## config.mk

```make
export PLATFORM = asap7
export DESIGN_NAME = ps2_kbd_seq_flat
export DESIGN_NICKNAME = d
export VERILOG_FILES = /design/src/rtl/ps2_kbd_seq_if.sv /design/src/rtl/ps2_kbd_seq.sv /design/src/flat_wrapper.sv
export SDC_FILE = /design/constraint.sdc
export NUM_CORES = 1
export LEC_CHECK = 0
export BUFFER_PORTS_ARGS = -buffer_cell BUFx2_ASAP7_75t_R
export CORE_UTILIZATION = 50
export CORNER = WC
export DETAILED_ROUTE_END_ITERATION = 16
export PLACE_DENSITY = 0.77
export SYNTH_ARGS = -nofsm -noshare
export SYNTH_HDL_FRONTEND = slang
export SYNTH_SLANG_ARGS = --single-unit
```

## constraint.sdc

```tcl
# times in ps, capacitances in fF
create_clock -name clk -period 390 [get_ports clk]
set_clock_uncertainty 20 [all_clocks]
set_input_delay 39 -clock clk [delete_from_list [all_inputs] [get_ports clk]]
set_output_delay 39 -clock clk [all_outputs]
set_load 1 [all_outputs]
```

## src/rtl/ps2_kbd_seq_if.sv

```systemverilog
// Read-side handshake between the PS/2 receiver FIFO (master) and its
// single consumer, the keyboard sequencer (slave).
interface ps2_kbd_seq_if;
  logic [7:0] fifo_data;
  logic       fifo_ready;
  logic       fifo_overflow;
  logic       fifo_nextdata_n;

  modport master (
    output fifo_data,
    output fifo_ready,
    output fifo_overflow,
    input  fifo_nextdata_n
  );

  modport slave (
    input  fifo_data,
    input  fifo_ready,
    input  fifo_overflow,
    output fifo_nextdata_n
  );
endinterface

```

## src/rtl/ps2_kbd_seq.sv

```systemverilog
// Pops scan codes from the PS/2 receiver FIFO, strips E0/F0 prefixes and
// turns the stream into press/release events with held-key tracking.
module ps2_kbd_seq #(
  parameter int CNT_W           = 8,
  parameter bit SUPPRESS_REPEAT = 1'b1
) (
  input  logic             clk,
  input  logic             clrn,
  ps2_kbd_seq_if.slave     fifo,
  output logic             key_valid,
  output logic [7:0]       key_code,
  output logic             key_ext,
  output logic             key_release,
  output logic             key_repeat,
  output logic             key_held,
  output logic [7:0]       held_code,
  output logic             held_ext,
  output logic [CNT_W-1:0] press_cnt,
  output logic             err_code,
  output logic             err_ovf
);

  typedef enum logic [1:0] {IDLE, POP, WAIT} state_t;

  state_t state;
  logic   ext_flag;
  logic   brk_flag;
  logic   is_match;
  logic   emit;

  // A byte "matches" when it names the key that is currently held down.
  assign is_match = key_held && (held_code == fifo.fifo_data) && (held_ext == ext_flag);
  assign emit     = brk_flag || !is_match || !SUPPRESS_REPEAT;

  always_ff @(posedge clk or negedge clrn) begin
    if (!clrn) begin
      state                <= IDLE;
      fifo.fifo_nextdata_n <= 1'b1;
      ext_flag             <= 1'b0;
      brk_flag             <= 1'b0;
      key_valid            <= 1'b0;
      key_code             <= 8'h00;
      key_ext              <= 1'b0;
      key_release          <= 1'b0;
      key_repeat           <= 1'b0;
      key_held             <= 1'b0;
      held_code            <= 8'h00;
      held_ext             <= 1'b0;
      press_cnt            <= '0;
      err_code             <= 1'b0;
      err_ovf              <= 1'b0;
    end else begin
      key_valid <= 1'b0;
      if (fifo.fifo_overflow) err_ovf <= 1'b1;

      case (state)
        IDLE: begin
          if (fifo.fifo_ready) begin
            fifo.fifo_nextdata_n <= 1'b0;
            state                <= POP;
            case (fifo.fifo_data)
              8'hE0: ext_flag <= 1'b1;
              8'hF0: brk_flag <= 1'b1;
              8'h00, 8'hFF: begin
                err_code <= 1'b1;
                ext_flag <= 1'b0;
                brk_flag <= 1'b0;
              end
              default: begin
                ext_flag <= 1'b0;
                brk_flag <= 1'b0;
                if (emit) begin
                  key_valid   <= 1'b1;
                  key_code    <= fifo.fifo_data;
                  key_ext     <= ext_flag;
                  key_release <= brk_flag;
                  key_repeat  <= !brk_flag && is_match;
                end
                // Only a make of a different (or no) held key counts as a new press.
                if (!brk_flag && !is_match) begin
                  key_held  <= 1'b1;
                  held_code <= fifo.fifo_data;
                  held_ext  <= ext_flag;
                  press_cnt <= press_cnt + CNT_W'(1);
                end
                if (brk_flag && is_match) key_held <= 1'b0;
              end
            endcase
          end
        end
        POP: begin
          fifo.fifo_nextdata_n <= 1'b1;
          state                <= WAIT;
        end
        default: state <= IDLE;
      endcase
    end
  end

endmodule

```

## src/flat_wrapper.sv

```systemverilog
// flat-port wrapper written by rule: the top's interface ports become plain ports
module ps2_kbd_seq_flat 
#(
  parameter int CNT_W           = 8,
  parameter bit SUPPRESS_REPEAT = 1'b1
)
  (clk, clrn, key_valid, key_code, key_ext, key_release, key_repeat, key_held, held_code, held_ext, press_cnt, err_code, err_ovf, fifo_fifo_data, fifo_fifo_ready, fifo_fifo_overflow, fifo_fifo_nextdata_n);
  ps2_kbd_seq_if fifo_i ();
  input  logic clk;
  input  logic clrn;
  output logic key_valid;
  output logic [7:0] key_code;
  output logic key_ext;
  output logic key_release;
  output logic key_repeat;
  output logic key_held;
  output logic [7:0] held_code;
  output logic held_ext;
  output logic [CNT_W-1:0] press_cnt;
  output logic err_code;
  output logic err_ovf;
  input wire logic [$bits(fifo_i.fifo_data)-1:0] fifo_fifo_data;
  input wire logic [$bits(fifo_i.fifo_ready)-1:0] fifo_fifo_ready;
  input wire logic [$bits(fifo_i.fifo_overflow)-1:0] fifo_fifo_overflow;
  output wire logic [$bits(fifo_i.fifo_nextdata_n)-1:0] fifo_fifo_nextdata_n;
  assign fifo_i.fifo_data = fifo_fifo_data;
  assign fifo_i.fifo_ready = fifo_fifo_ready;
  assign fifo_i.fifo_overflow = fifo_fifo_overflow;
  assign fifo_fifo_nextdata_n = fifo_i.fifo_nextdata_n;
  ps2_kbd_seq #(.CNT_W(CNT_W), .SUPPRESS_REPEAT(SUPPRESS_REPEAT)) u_core (.clk(clk), .clrn(clrn), .fifo(fifo_i), .key_valid(key_valid), .key_code(key_code), .key_ext(key_ext), .key_release(key_release), .key_repeat(key_repeat), .key_held(key_held), .held_code(held_code), .held_ext(held_ext), .press_cnt(press_cnt), .err_code(err_code), .err_ovf(err_ovf));
endmodule
```

Word level (Yosys, flattened, before mapping):

Index checks and enable logic that the tools add are counted.

* equality and inequality tests: 7
* reduce and logical (&&, ||, !) cells: 21
* add/sub/neg operators: 1
* multiplexer cells: 12
* bitwise logic cells: 3

Operators by type and width (count)
* == test 8 bit (second input constant): 3
* AND reduction 4 bit: 3
* AND reduction 3 bit: 3
* adder 8 x 1 -> 8 bit (second input constant): 1
* == test 8 bit: 1
* zero test 8 bit: 1
* 2-to-1 mux 1 bit: 7
* one-hot mux 1 bit (2 select lines): 3
* logical AND 1 bit: 5
* one-hot mux 2 bit (2 select lines): 1
* nonzero test 2 bit: 2
* OR reduction 4 bit: 1
* NOT 1 bit: 3
* == test 2 x 1 -> 1 bit (second input constant): 1
* zero test 1 bit: 2
* zero test 2 bit: 1
* 2-to-1 mux 2 bit: 1
* inequality test 2 bit (second input constant): 1
* AND reduction 2 bit: 1
* OR reduction 2 bit: 1
* == test 1 bit: 1
* logical OR 1 bit: 1

* logic and storage cells: 59
* input bits: 12
* output and inout bits: 33
* register bits after elaboration: 37

Depth between registers and ports, before layout:

Gate-level depths: netlist (run 1).

* word-level depth: 9
* gate-level depth with buffers: 8
* mapped depth without buffers: 5

Worst setup path after synthesis (run 1):

Ideal clock, no wire load.

* kind: reg-to-reg
* start: register u_core.ext_flag
* end: register u_core.key_ext
* path buffers: 2
* period minus slack after synthesis: 427.8 ps
* required time: 331.7 ps
* cell stages (with the launch flop): 8
* data arrival time: 369.6 ps
* setup time: 38.3 ps
* setup slack: -37.8 ps
* cells stage by stage: DFFASRHQNx1 -> XNOR2x2 -> AND4x1 -> AND4x1 -> BUFx6f -> NOR2x2 -> BUFx12f -> AOI21x1

* word-level cells in the longest chain between the ends: 5

RTL lines
* from (decl): RTL line ps2_kbd_seq.sv:26 `logic ext_flag;`
* from (signal assigned): RTL line ps2_kbd_seq.sv:39 `ext_flag <= 1'b0;`
* from (signal assigned): RTL line ps2_kbd_seq.sv:62 `8'hE0: ext_flag <= 1'b1;`
* from (signal assigned): RTL line ps2_kbd_seq.sv:66 `ext_flag <= 1'b0;`
* == test 1 bit: RTL line ps2_kbd_seq.sv:32 `assign is_match = key_held && (held_code == fifo.fifo_data) && (held_ext == ext_flag);`
* logical AND 1 bit: RTL line ps2_kbd_seq.sv:32
* zero test 1 bit: RTL line ps2_kbd_seq.sv:33 `assign emit = brk_flag || !is_match || !SUPPRESS_REPEAT;`
* logical OR 1 bit: RTL line ps2_kbd_seq.sv:33
* AND reduction 4 bit (no line)
* to (signal assigned): RTL line ps2_kbd_seq.sv:75 `key_ext <= ext_flag;`
* to (decl): RTL line ps2_kbd_seq.sv:12 `output logic key_ext,`

Several ways; a longest one is shown, not always the timed one.
A chain may end at the register's enable or synchronous reset.

Final worst setup path (run 1):

* start: register u_core.ext_flag
* end: register u_core.held_code[6]

* word-level cells in the longest chain between the ends: 5

RTL lines
* == test 1 bit: RTL line ps2_kbd_seq.sv:32
* logical AND 1 bit: RTL line ps2_kbd_seq.sv:32
* zero test 1 bit: RTL line ps2_kbd_seq.sv:80 `if (!brk_flag && !is_match) begin`
* logical AND 1 bit: RTL line ps2_kbd_seq.sv:80
* AND reduction 4 bit (no line)
* to (signal assigned): RTL line ps2_kbd_seq.sv:82 `held_code <= fifo.fifo_data;`
* to (decl): RTL line ps2_kbd_seq.sv:16 `output logic [7:0] held_code,`

No other way between the ends.

==> impl_metrics.env, run 1 <==
export IMPL_synth_seq_cells=37
export IMPL_pwr_share_clk=0.138
export IMPL_drive_above_1_share=0.463
export IMPL_grt_pass1_wl_um=924
export IMPL_grt_max_degree=22
export IMPL_synthTopCellsByCount="DFFASRHQNx1, INVx1, XNOR2x2"
export IMPL_initial_core_util=0.512
export IMPL_clk_latency_ps=81
export IMPL_setup_viol=28
export IMPL_ir_drop_mv=2.20
export IMPL_pwr_share_seq=0.369
export IMPL_fmax_mhz=2300
export IMPL_hold_path_class="in2async"
export IMPL_route_detailed_drc=0
export IMPL_r2r_start="u_core.ext_flag$_DFFE_PN0P_"
export IMPL_slew_limit_headroom=0.538
export IMPL_coreArea_um2=58.0
export IMPL_vias_per_cell=5.78
export IMPL_wl_per_cell_um=1.48
export IMPL_share_comb_of_total_power=0.493
export IMPL_power_density_nw_per_um2=9130
export IMPL_syn_area_um2=29.7
export IMPL_area_growth_syn_to_layout_pct=34.9
export IMPL_cp_start_kind="flop"
export IMPL_path_class="reg2reg"
export IMPL_status="complete, but fails checks"
export IMPL_dr_wl_m3_um=281
export IMPL_track_usage=0.0752
export IMPL_h_tree_depth=2
export IMPL_netSwitchingFraction=0.336
export IMPL_rows=28
export IMPL_clk_path_buf_depth=2
export IMPL_die_x_um=9.70
export IMPL_portBuffers=44
export IMPL_failed_checks="setup timing"
export IMPL_ff2ff_path_depth=5
export IMPL_hold_viol_final=0
export IMPL_dr_pass1_iters=2
export IMPL_post_synth_top_area_cell="DFFASRHQNx1"
export IMPL_drt_m2_wl_um=214
export IMPL_rsz0062_at_grt="yes"
export IMPL_cts_tree="built"
export IMPL_min_period_ps=434
export IMPL_die_area_um2=94.1
export IMPL_finalSetupTns_ps=-999
export IMPL_wirelength_um=567
export IMPL_avgSynthCellArea_um2=0.154
export IMPL_ys_seq_area_frac=0.473
export IMPL_path_max_fanout=8
export IMPL_highest_layer="M5"
export IMPL_synthFlopType="DFFASRHQNx1"
export IMPL_final_core_utilization=0.690
export IMPL_root_buffer="BUFx2"
export IMPL_dpl_cell_area_um2=37.8
export IMPL_vias=2221
export IMPL_dr_wl_m4_um=43
export IMPL_die_y_um=9.70
export IMPL_synth_distinct_cells=31
export IMPL_drv_slew=0
export IMPL_design_area_um2=40.0
export IMPL_maxCapViolCount=0
export IMPL_clk_pin_slew_ps=57
export IMPL_ant_nets=0
export IMPL_period_share=1.11
export IMPL_cts_sinks=37
export IMPL_async_flop_share=1.00
export IMPL_io_pins=45
export IMPL_tightestPinTransition_ps=148
export IMPL_diodes=0
export IMPL_layout_setup_ws_ps=-44.1
export IMPL_arrival_ps=470
export IMPL_r2r_setup_slack_ps=-44
export IMPL_p_total_mw=0.365
export IMPL_synth_area_top_cells="DFFASRHQNx1, XNOR2x2, INVx1, OA21x2, AND3x1"
export IMPL_crit_required_ps=426
export IMPL_syn_inst=193
export IMPL_gp_congestion=0.528
export IMPL_gr_total_overflow=0
export IMPL_synth_top_cell_area_share=0.473
export IMPL_r2r_end="u_core.held_code[6]$_DFFE_PN0P_"
export IMPL_yosysWarnings=1
export IMPL_layout_nets=339
export IMPL_cts_buffers_inserted=5
export IMPL_dp_hpwl_um=425
export IMPL_netSwitchingPower_mw=0.123
export IMPL_p_leak_nw=382
export IMPL_drt_iter0_markers=14
export IMPL_grt_pass1_vias=2043
export IMPL_dp_slack_ps=-41.5
export IMPL_endpoint_kind="flop"
export IMPL_power_internal_mw=0.242
==> flip-flops by register name, indices dropped and copies added, names as in the netlist, 2 cells and up <==
| name | flops |
|---|---|
| u_core.key_code | 8 |
| u_core.state | 2 |
| u_core.held_code | 8 |
| u_core.press_cnt | 8 |
==> power groups by stage <==
stage	clock, mW	combinational, mW	sequential (mW)
6_report	0.0504	0.180	0.135
5_1_grt	0.0532	0.189	0.137
4_1_cts	0.0506	0.177	0.135
3_5_place_dp	0	0.167	0.139
3_3_place_gp	0	0.166	0.138
2_1_floorplan	0	0.110	0.139
==> cell type report <==
type | count | area, um2
fill | 337 | 17.9
sequential | 37 | 14.0
multi-input combinational | 111 | 12.9
timing repair buffer | 98 | 7.54
tap | 56 | 1.63
inverter | 37 | 1.62
tie | 37 | 1.62
clock buffer | 6 | 0.569
clock inverter | 2 | 0.146
==> placed cells by master, fill, tap and decap left out, types with 2 or more instances in the layout <==
cell type and count:
BUFx2 92, INVx1 37, DFFASRHQNx1 37, TIEHIx1 37, XNOR2x2 15, AND3x1 12
OA21x2 12, OR3x1 11, AND4x1 8, AO21x2 8, BUFx3 7, OR4x1 6
XOR2x1 6, AO21x1 5, NOR2x1 5, BUFx6f 4, NAND2x1 3, AOI21x1 3
XOR2x2 2, AND3x2 2, XNOR2x1 2, OR2x2 2, OAI21x1 2, INVx3 2
==> worst max-delay path, stage by stage (launching register included) <==
cell	delay, ps
DFFASRHQNx1	126
XOR2x2	56
OR4x1	53
OA31x2	60
NAND2x1	51
AO21x2	41
==> per-layer routing <==
| metal | GRT usage | vias to the layer above |
|---|---|---|
| M7 | 0 | - |
| M6 | 0 | 0 |
| M5 | 0.0303 | 0 |
| M4 | 0.0232 | 31 |
| M3 | 0.151 | 132 |
| M2 | 0.163 | 1217 |
| M1 | - | 841 |
==> how the worst max path moves through the flow <==
stage | end | start | depth (start not counted) | slack, ps
2_1_floorplan | u_core.key_ext$_DFFE_PN0P_ | u_core.ext_flag$_DFFE_PN0P_ | 7 | -33
3_3_place_gp | u_core.held_code[6]$_DFFE_PN0P_ | u_core.held_code[1]$_DFFE_PN0P_ | 6 | -38
3_5_place_dp | u_core.held_code[1]$_DFFE_PN0P_ | u_core.held_code[1]$_DFFE_PN0P_ | 6 | -41
4_1_cts | u_core.held_code[5]$_DFFE_PN0P_ | u_core.ext_flag$_DFFE_PN0P_ | 5 | -42
5_1_grt | u_core.held_code[5]$_DFFE_PN0P_ | u_core.ext_flag$_DFFE_PN0P_ | 5 | -53
6_report | u_core.held_code[6]$_DFFE_PN0P_ | u_core.ext_flag$_DFFE_PN0P_ | 5 | -44
==> per-stage QoR <==
step           hold WS, ps  instances
6_report              8.91        384
5_1_grt               7.12        384
4_1_cts             0.0913        379
3_5_place_dp          53.0        357
3_3_place_gp          51.6        357
2_1_floorplan        -23.8        229
==> cell families after synthesis <==
logic type	Yosys count	share of synthesized area
simple gates	53	0.178
buf+inv	46	0.0983
flops	37	0.473
compound gates	31	0.111
xor+xnor	25	0.139
other cells	1	0.00147
==> repair_timing <==
item                       CTS  global route
gates resized for setup      3             0
hold endpoints to repair    25             1
hold buffers                 9             1
setup buffers                3             4
cloned                       2             0
setup endpoints to repair   27            29
pin swaps                   10             3
No activity file was read; power rests on OpenSTA's default activity.
==> run 2, diff against run 1 <==
CORE_UTILIZATION = 60   (was 50)
PLACE_DENSITY = 0.86   (was 0.77)
clock period = 550 ps   (was 390 ps; I/O delays follow)
==> run 2 against run 1 <==
  * The run now ends clean
  * Worst hold slack worse by 1.0 ps
  * Sequential power down 27%
  * Highest routed layer unchanged
  * Critical endpoint is now u_core.key_code[6]$_DFFE_PN0P_
  * Utilization up 6.7 points
  * Final cell count down 15%
  * Setup slack better by 120 ps
==> impl_metrics.env, run 2 (synthesis gave the netlist of run 1 again) <==
export IMPL_ant_nets=0
export IMPL_layout_common_cells="BUFx2, INVx1, DFFASRHQNx1, TIEHIx1, XNOR2x2"
export IMPL_rsz0062_at_grt="no"
export IMPL_arrival_ps=525
export IMPL_status="finished clean"
export IMPL_layout_nets=287
export IMPL_cts_tree="built"
export IMPL_root_buffer="BUFx2"
export IMPL_wirelength_um=490
export IMPL_path_max_fanout=11
export IMPL_cp_slowest_stage_delay_ps=129
export IMPL_area_growth_syn_to_layout_pct=20.0
export IMPL_drv_slew=0
export IMPL_wl_per_cell_um=1.50
export IMPL_cp_cell_sequence="XNOR2x2 -> AND4x1 -> AND4x1 -> NOR2x2 -> OA21x2"
export IMPL_finalSetupTns_ps=0
export IMPL_period_share=0.853
export IMPL_cp_num_buf_inv=0
export IMPL_cpMostUsedCell="AND4x1"
export IMPL_initial_core_util=0.631
export IMPL_grt_pass1_wl_um=808
export IMPL_postCtsResizedCells=0
export IMPL_route_detailed_drc=0
export IMPL_coreArea_um2=47.0
export IMPL_maxCapViolCount=0
export IMPL_ir_drop_mv=1.53
export IMPL_dr_wl_m3_um=242
export IMPL_setup_viol=0
export IMPL_nFillCells=246
export IMPL_cp_start_kind="flop"
export IMPL_h_tree_depth=2
export IMPL_drt_m2_wl_um=168
export IMPL_cpMaxStageDelayCell="DFFASRHQNx1"
export IMPL_p_leak_nw=309
export IMPL_grt_pass1_vias=1829
export IMPL_tightestPinTransition_ps=248
export IMPL_p_total_mw=0.235
export IMPL_track_usage=0.0795
export IMPL_critical_path_top_delay_family="simple AND/OR/NAND/NOR gates"
export IMPL_power_density_nw_per_um2=6600
export IMPL_clk_latency_ps=78
export IMPL_clk_path_buf_depth=2
export IMPL_hold_viol_final=0
export IMPL_ff2ff_path_depth=5
export IMPL_gp_congestion=0.503
export IMPL_hold_path_class="in2reg"
export IMPL_path_class="reg2reg"
export IMPL_io_pins=45
export IMPL_diodes=0
export IMPL_vias_per_cell=5.85
export IMPL_gr_total_overflow=0
export IMPL_dp_hpwl_um=376
export IMPL_cts_buffers_inserted=5
export IMPL_dr_wl_m4_um=58
export IMPL_cts_setup_buffers=0
export IMPL_die_y_um=9.03
export IMPL_crit_required_ps=606
export IMPL_min_period_ps=469
export IMPL_dr_pass1_iters=2
export IMPL_clk_pin_slew_ps=53
export IMPL_hold_path_depth=4
export IMPL_largestRegisters="u_core.held_code: 8 flops, u_core.key_code: 8 flops, u_core.press_cnt: 8 flops"
export IMPL_grt_max_degree=38
export IMPL_drive_above_1_share=0.366
export IMPL_portBuffers=44
export IMPL_vias=1906
export IMPL_fmax_mhz=2130
export IMPL_slew_limit_headroom=0.226
export IMPL_drt_iter0_markers=25
export IMPL_hold_ws_ps=7.90
export IMPL_die_x_um=9.03
export IMPL_final_common_cell="BUFx2"
export IMPL_rows=25
export IMPL_cts_sinks=37
export IMPL_die_area_um2=81.6
export IMPL_path_depth=5
export IMPL_endpoint_kind="flop"
==> run 2: cell types whose count changed in the layout (fill, tap and decap cells not counted), sizes merged <==
| cell | before | now |
|---|---|---|
| BUF | 104 | 55 |
| INV | 39 | 38 |
| NAND2 | 4 | 3 |
| NOR2 | 6 | 5 |
==> run 2: power by group <==
group	switching [mW]	total [mW]	internal, mW
Sequential	0.0165	0.0991	0.0825
Clock	0.0197	0.0337	0.0140
Combinational	0.0435	0.102	0.0585
Total	0.0796	0.235	0.155
==> run 2: layout make-up <==
cell class | instances | area, um2 | share of cell area
Inverter | 37 | 1.62 | 0.0455
Tap cell | 50 | 1.46 | 0.0410
Clock buffer | 7 | 0.612 | 0.0172
Sequential cell | 37 | 14.0 | 0.394
Timing Repair Buffer | 48 | 3.50 | 0.0983
Tie cell | 37 | 1.62 | 0.0455
Multi-Input combinational cell | 109 | 12.7 | 0.356
Clock inverter | 1 | 0.0729 | 0.00205
==> run 2: worst register-to-register path: cells and delay by family (launching register included) <==
kind | cells | stage delay (ps)
xor gates and xnor gates | 1 | 57
DFF | 1 | 129
and+or+nand+nor | 3 | 210
AOI/OAI and AO/OA | 1 | 52
==> run 2: timing repair <==
action                                  CTS  global route
endpoints found under the hold margin    12             0
endpoints found under the setup margin    0             0
hold buffers                              4             0
==> run 2: metal layers <==
metal,GRT usage,part of all wire
M2,0.165,0.34
M3,0.163,0.49
M4,0.0328,0.12
M5,0.0294,0.043
M6,0,0
M7,0,0
==> run 2: path summary, 6_finish.rpt <==
check / start / end / slack, ps
min: fifo_fifo_ready / u_core.fifo.fifo_nextdata_n$_DFFE_PN1P_ / 8
max in group asynchronous: clrn / u_core.fifo.fifo_nextdata_n$_DFFE_PN1P_ / 380
max: u_core.ext_flag$_DFFE_PN0P_ / u_core.key_code[6]$_DFFE_PN0P_ / 81
max reg2reg: u_core.ext_flag$_DFFE_PN0P_ / u_core.key_code[6]$_DFFE_PN0P_ / 81
min in group asynchronous: clrn / u_core.press_cnt[1]$_DFFE_PN0P_ / 20
min reg2reg: u_core.key_repeat$_DFFE_PN0P_ / u_core.key_repeat$_DFFE_PN0P_ / 68
==> run 2: metrics by stage <==
step	instance area (um2)	instances	utilization	setup WS [ps]
global placement	34.6	314	0.736	90.1
floorplan	31.2	229	-	122
global route	35.6	326	0.757	66.9
detailed placement	34.6	314	0.736	85.9
finish	35.6	326	0.757	80.8
CTS	35.6	326	0.757	81.1
==> run 3, diff against run 2 <==
BUFFER_PORTS_ARGS = -buffer_cell BUFx4_ASAP7_75t_R   (was -buffer_cell BUFx2_ASAP7_75t_R)
CORE_UTILIZATION = 56   (was 60)
PLACE_DENSITY = 0.82   (was 0.86)
clock period = 465 ps   (was 550 ps; I/O delays follow)
==> run 3 against run 2 <==
  * First-iteration DRC count grew 48%
  * Power grew 23%
  * Worst hold slack better by 0.98 ps
  * Largest power group unchanged
  * Largest cell class unchanged
  * Critical path depth stayed put
  * Flip-flop and latch count unchanged
  * Non-clock buffer count increased by 7
  * Highest routed layer unchanged
  * Setup slack worse by 66 ps
  * Critical endpoint is now u_core.press_cnt[0]$_DFFE_PN0P_
  * Count of clock-buffer cells in the layout is 1 higher
  * Sequential power is 18% higher
  * Die area rose by 5.5%
  * Clock power is 7.1% higher
==> impl_metrics.env, run 3 (synthesis gave the netlist of run 1 again) <==
export IMPL_dr_pass1_iters=3
export IMPL_vias=1966
export IMPL_die_area_um2=86.1
export IMPL_finalSetupTns_ps=0
export IMPL_setup_viol=0
export IMPL_cpMaxStageDelayCell="DFFASRHQNx1"
export IMPL_die_x_um=9.28
export IMPL_area_growth_syn_to_layout_pct=25.9
export IMPL_wl_per_cell_um=1.56
export IMPL_pwr_share_seq=0.403
export IMPL_cpMostUsedCell="XNOR2x2"
export IMPL_io_pins=45
export IMPL_route_detailed_drc=0
export IMPL_path_max_fanout=10
export IMPL_rows=26
export IMPL_largestRegisters="u_core.held_code: 8 flops, u_core.key_code: 8 flops, u_core.press_cnt: 8 flops"
export IMPL_cts_sinks=37
export IMPL_cp_slowest_stage_delay_ps=115
export IMPL_netSwitchingPower_mw=0.0940
export IMPL_critical_path_top_delay_family="XOR/XNOR gates"
export IMPL_gr_total_overflow=0
export IMPL_layout_nets=294
export IMPL_fmax_mhz=2220
export IMPL_diodes=0
export IMPL_min_period_ps=450
export IMPL_layout_common_cells="BUFx4, INVx1, DFFASRHQNx1, TIEHIx1, BUFx2"
export IMPL_maxCapViolCount=0
export IMPL_drt_iter0_markers=37
export IMPL_cts_tree="built"
export IMPL_crit_required_ps=496
export IMPL_drv_slew=0
export IMPL_seq_area_um2=14.0
export IMPL_gp_congestion=0.512
export IMPL_instances_no_fill=335
export IMPL_path_class="reg2reg"
export IMPL_grt_pass1_wl_um=850
export IMPL_p_leak_nw=352
export IMPL_pwr_share_clk=0.125
export IMPL_ir_drop_mv=1.90
export IMPL_slew_limit_headroom=0.260
export IMPL_vias_per_cell=5.87
export IMPL_nFillCells=273
export IMPL_clk_pin_slew_ps=53
export IMPL_root_buffer="BUFx2"
export IMPL_dp_cells=319
export IMPL_multi_input_area_um2=12.7
export IMPL_netSwitchingFraction=0.324
export IMPL_rsz0062_at_grt="no"
export IMPL_share_comb_of_total_power=0.472
export IMPL_final_core_utilization=0.735
export IMPL_hold_viol_final=0
export IMPL_coreArea_um2=50.8
export IMPL_tightestPinTransition_ps=237
export IMPL_track_usage=0.0769
export IMPL_final_common_cell="BUFx4"
export IMPL_clk_path_buf_depth=2
export IMPL_cts_buffers_inserted=5
export IMPL_power_internal_mw=0.195
export IMPL_wirelength_um=521
export IMPL_initial_core_util=0.584
export IMPL_portBuffers=44
export IMPL_endpoint_kind="flop"
export IMPL_grt_pass1_vias=1881
export IMPL_ant_nets=0
export IMPL_h_tree_depth=2
export IMPL_dp_hpwl_um=392
export IMPL_clk_latency_ps=79
export IMPL_drive_above_1_share=0.385
export IMPL_cp_start_kind="flop"
export IMPL_die_y_um=9.28
export IMPL_grt_max_degree=37
export IMPL_cp_num_buf_inv=0
export IMPL_hold_path_class="in2reg"
export IMPL_arrival_ps=482
export IMPL_power_density_nw_per_um2=7760
export IMPL_cp_cell_sequence="XNOR2x2 -> OR4x1 -> OA31x2 -> NAND2x2 -> XNOR2x2"
export IMPL_status="finished clean"
export IMPL_period_share=0.968
run 3: changes by cell type in the layout (fill, tap and decap cells not counted):
| cell | change |
|---|---|
| AND4x2 | +1 |
| BUFx8 | -1 |
| INVx3 | -1 |
| BUFx2 | -35 |
| AND4x1 | -1 |
| BUFx4 | +44 |
run 3: final cells by class:
class / count / share of cell area
repair buffers: 55 / 0.142
flip-flops and latches: 37 / 0.375
inverters: 37 / 0.0433
well taps: 52 / 0.0406
multi-input cells: 109 / 0.340
tie cells: 37 / 0.0433
clock buffers: 8 / 0.0156
run 3: path summary, 6_finish.rpt:
kind / startpoint / end / slack, ps / cells after the start
hold reg to reg: u_core.key_repeat$_DFFE_PN0P_ / u_core.key_repeat$_DFFE_PN0P_ / 69 / 1
setup / recovery: u_core.held_code[1]$_DFFE_PN0P_ / u_core.press_cnt[0]$_DFFE_PN0P_ / 15 / 5
hold / removal: fifo_fifo_ready / u_core.fifo.fifo_nextdata_n$_DFFE_PN1P_ / 9 / 4
min in group asynchronous: clrn / u_core.fifo.fifo_nextdata_n$_DFFE_PN1P_ / 24 / 5
max in group asynchronous: clrn / u_core.press_cnt[2]$_DFFE_PN0P_ / 275 / 5
setup reg to reg: u_core.held_code[1]$_DFFE_PN0P_ / u_core.press_cnt[0]$_DFFE_PN0P_ / 15 / 5
run 3: timing repair:
| action | 4_1_cts | 5_1_grt |
|---|---|---|
| hold endpoints to repair | 40 | 0 |
| endpoints found under the setup margin | 7 | 0 |
| setup buffers | 0 | 0 |
| gates resized for setup | 1 | 0 |
| hold buffers | 8 | 0 |
run 3: per-stage QoR:
step	cell area [um2]	setup slack [ps]	power (mW)	hold WS, ps
floorplan	31.2	37.2	0.209	-16.3
global placement	36.2	14.7	0.254	61.3
detailed placement	36.2	7.36	0.256	62.3
CTS	37.4	19.9	0.291	7.49
global route	37.4	6.34	0.300	6.46
finish	37.4	14.8	0.290	8.88
run 3: worst reg2reg max path, delay by kind of cell, from the launching register on:
family / cells / stage delay [ps]
XOR/XNOR: 2 / 118
flip-flops: 1 / 115
AO/OA/AOI/OAI: 1 / 57
AND/OR/NAND/NOR: 2 / 113
run 3: routing by layer:
layer | up-vias | wire, um | GRT usage
M6 | 0 | 0 | 0
M5 | 0 | 27 | 0.0360
M2 | 1055 | 181 | 0.164
M4 | 34 | 50 | 0.0264
M3 | 127 | 262 | 0.152
M1 | 750 | - | -
M7 | - | 0 | 0
run 3: power by group through the flow:
stage | sequential, mW | clock [mW] | combinational [mW]
6_report | 0.117 | 0.0361 | 0.137
5_1_grt | 0.119 | 0.0377 | 0.144
4_1_cts | 0.117 | 0.0364 | 0.138
3_5_place_dp | 0.119 | 0 | 0.137
3_3_place_gp | 0.118 | 0 | 0.135
2_1_floorplan | 0.117 | 0 | 0.0924
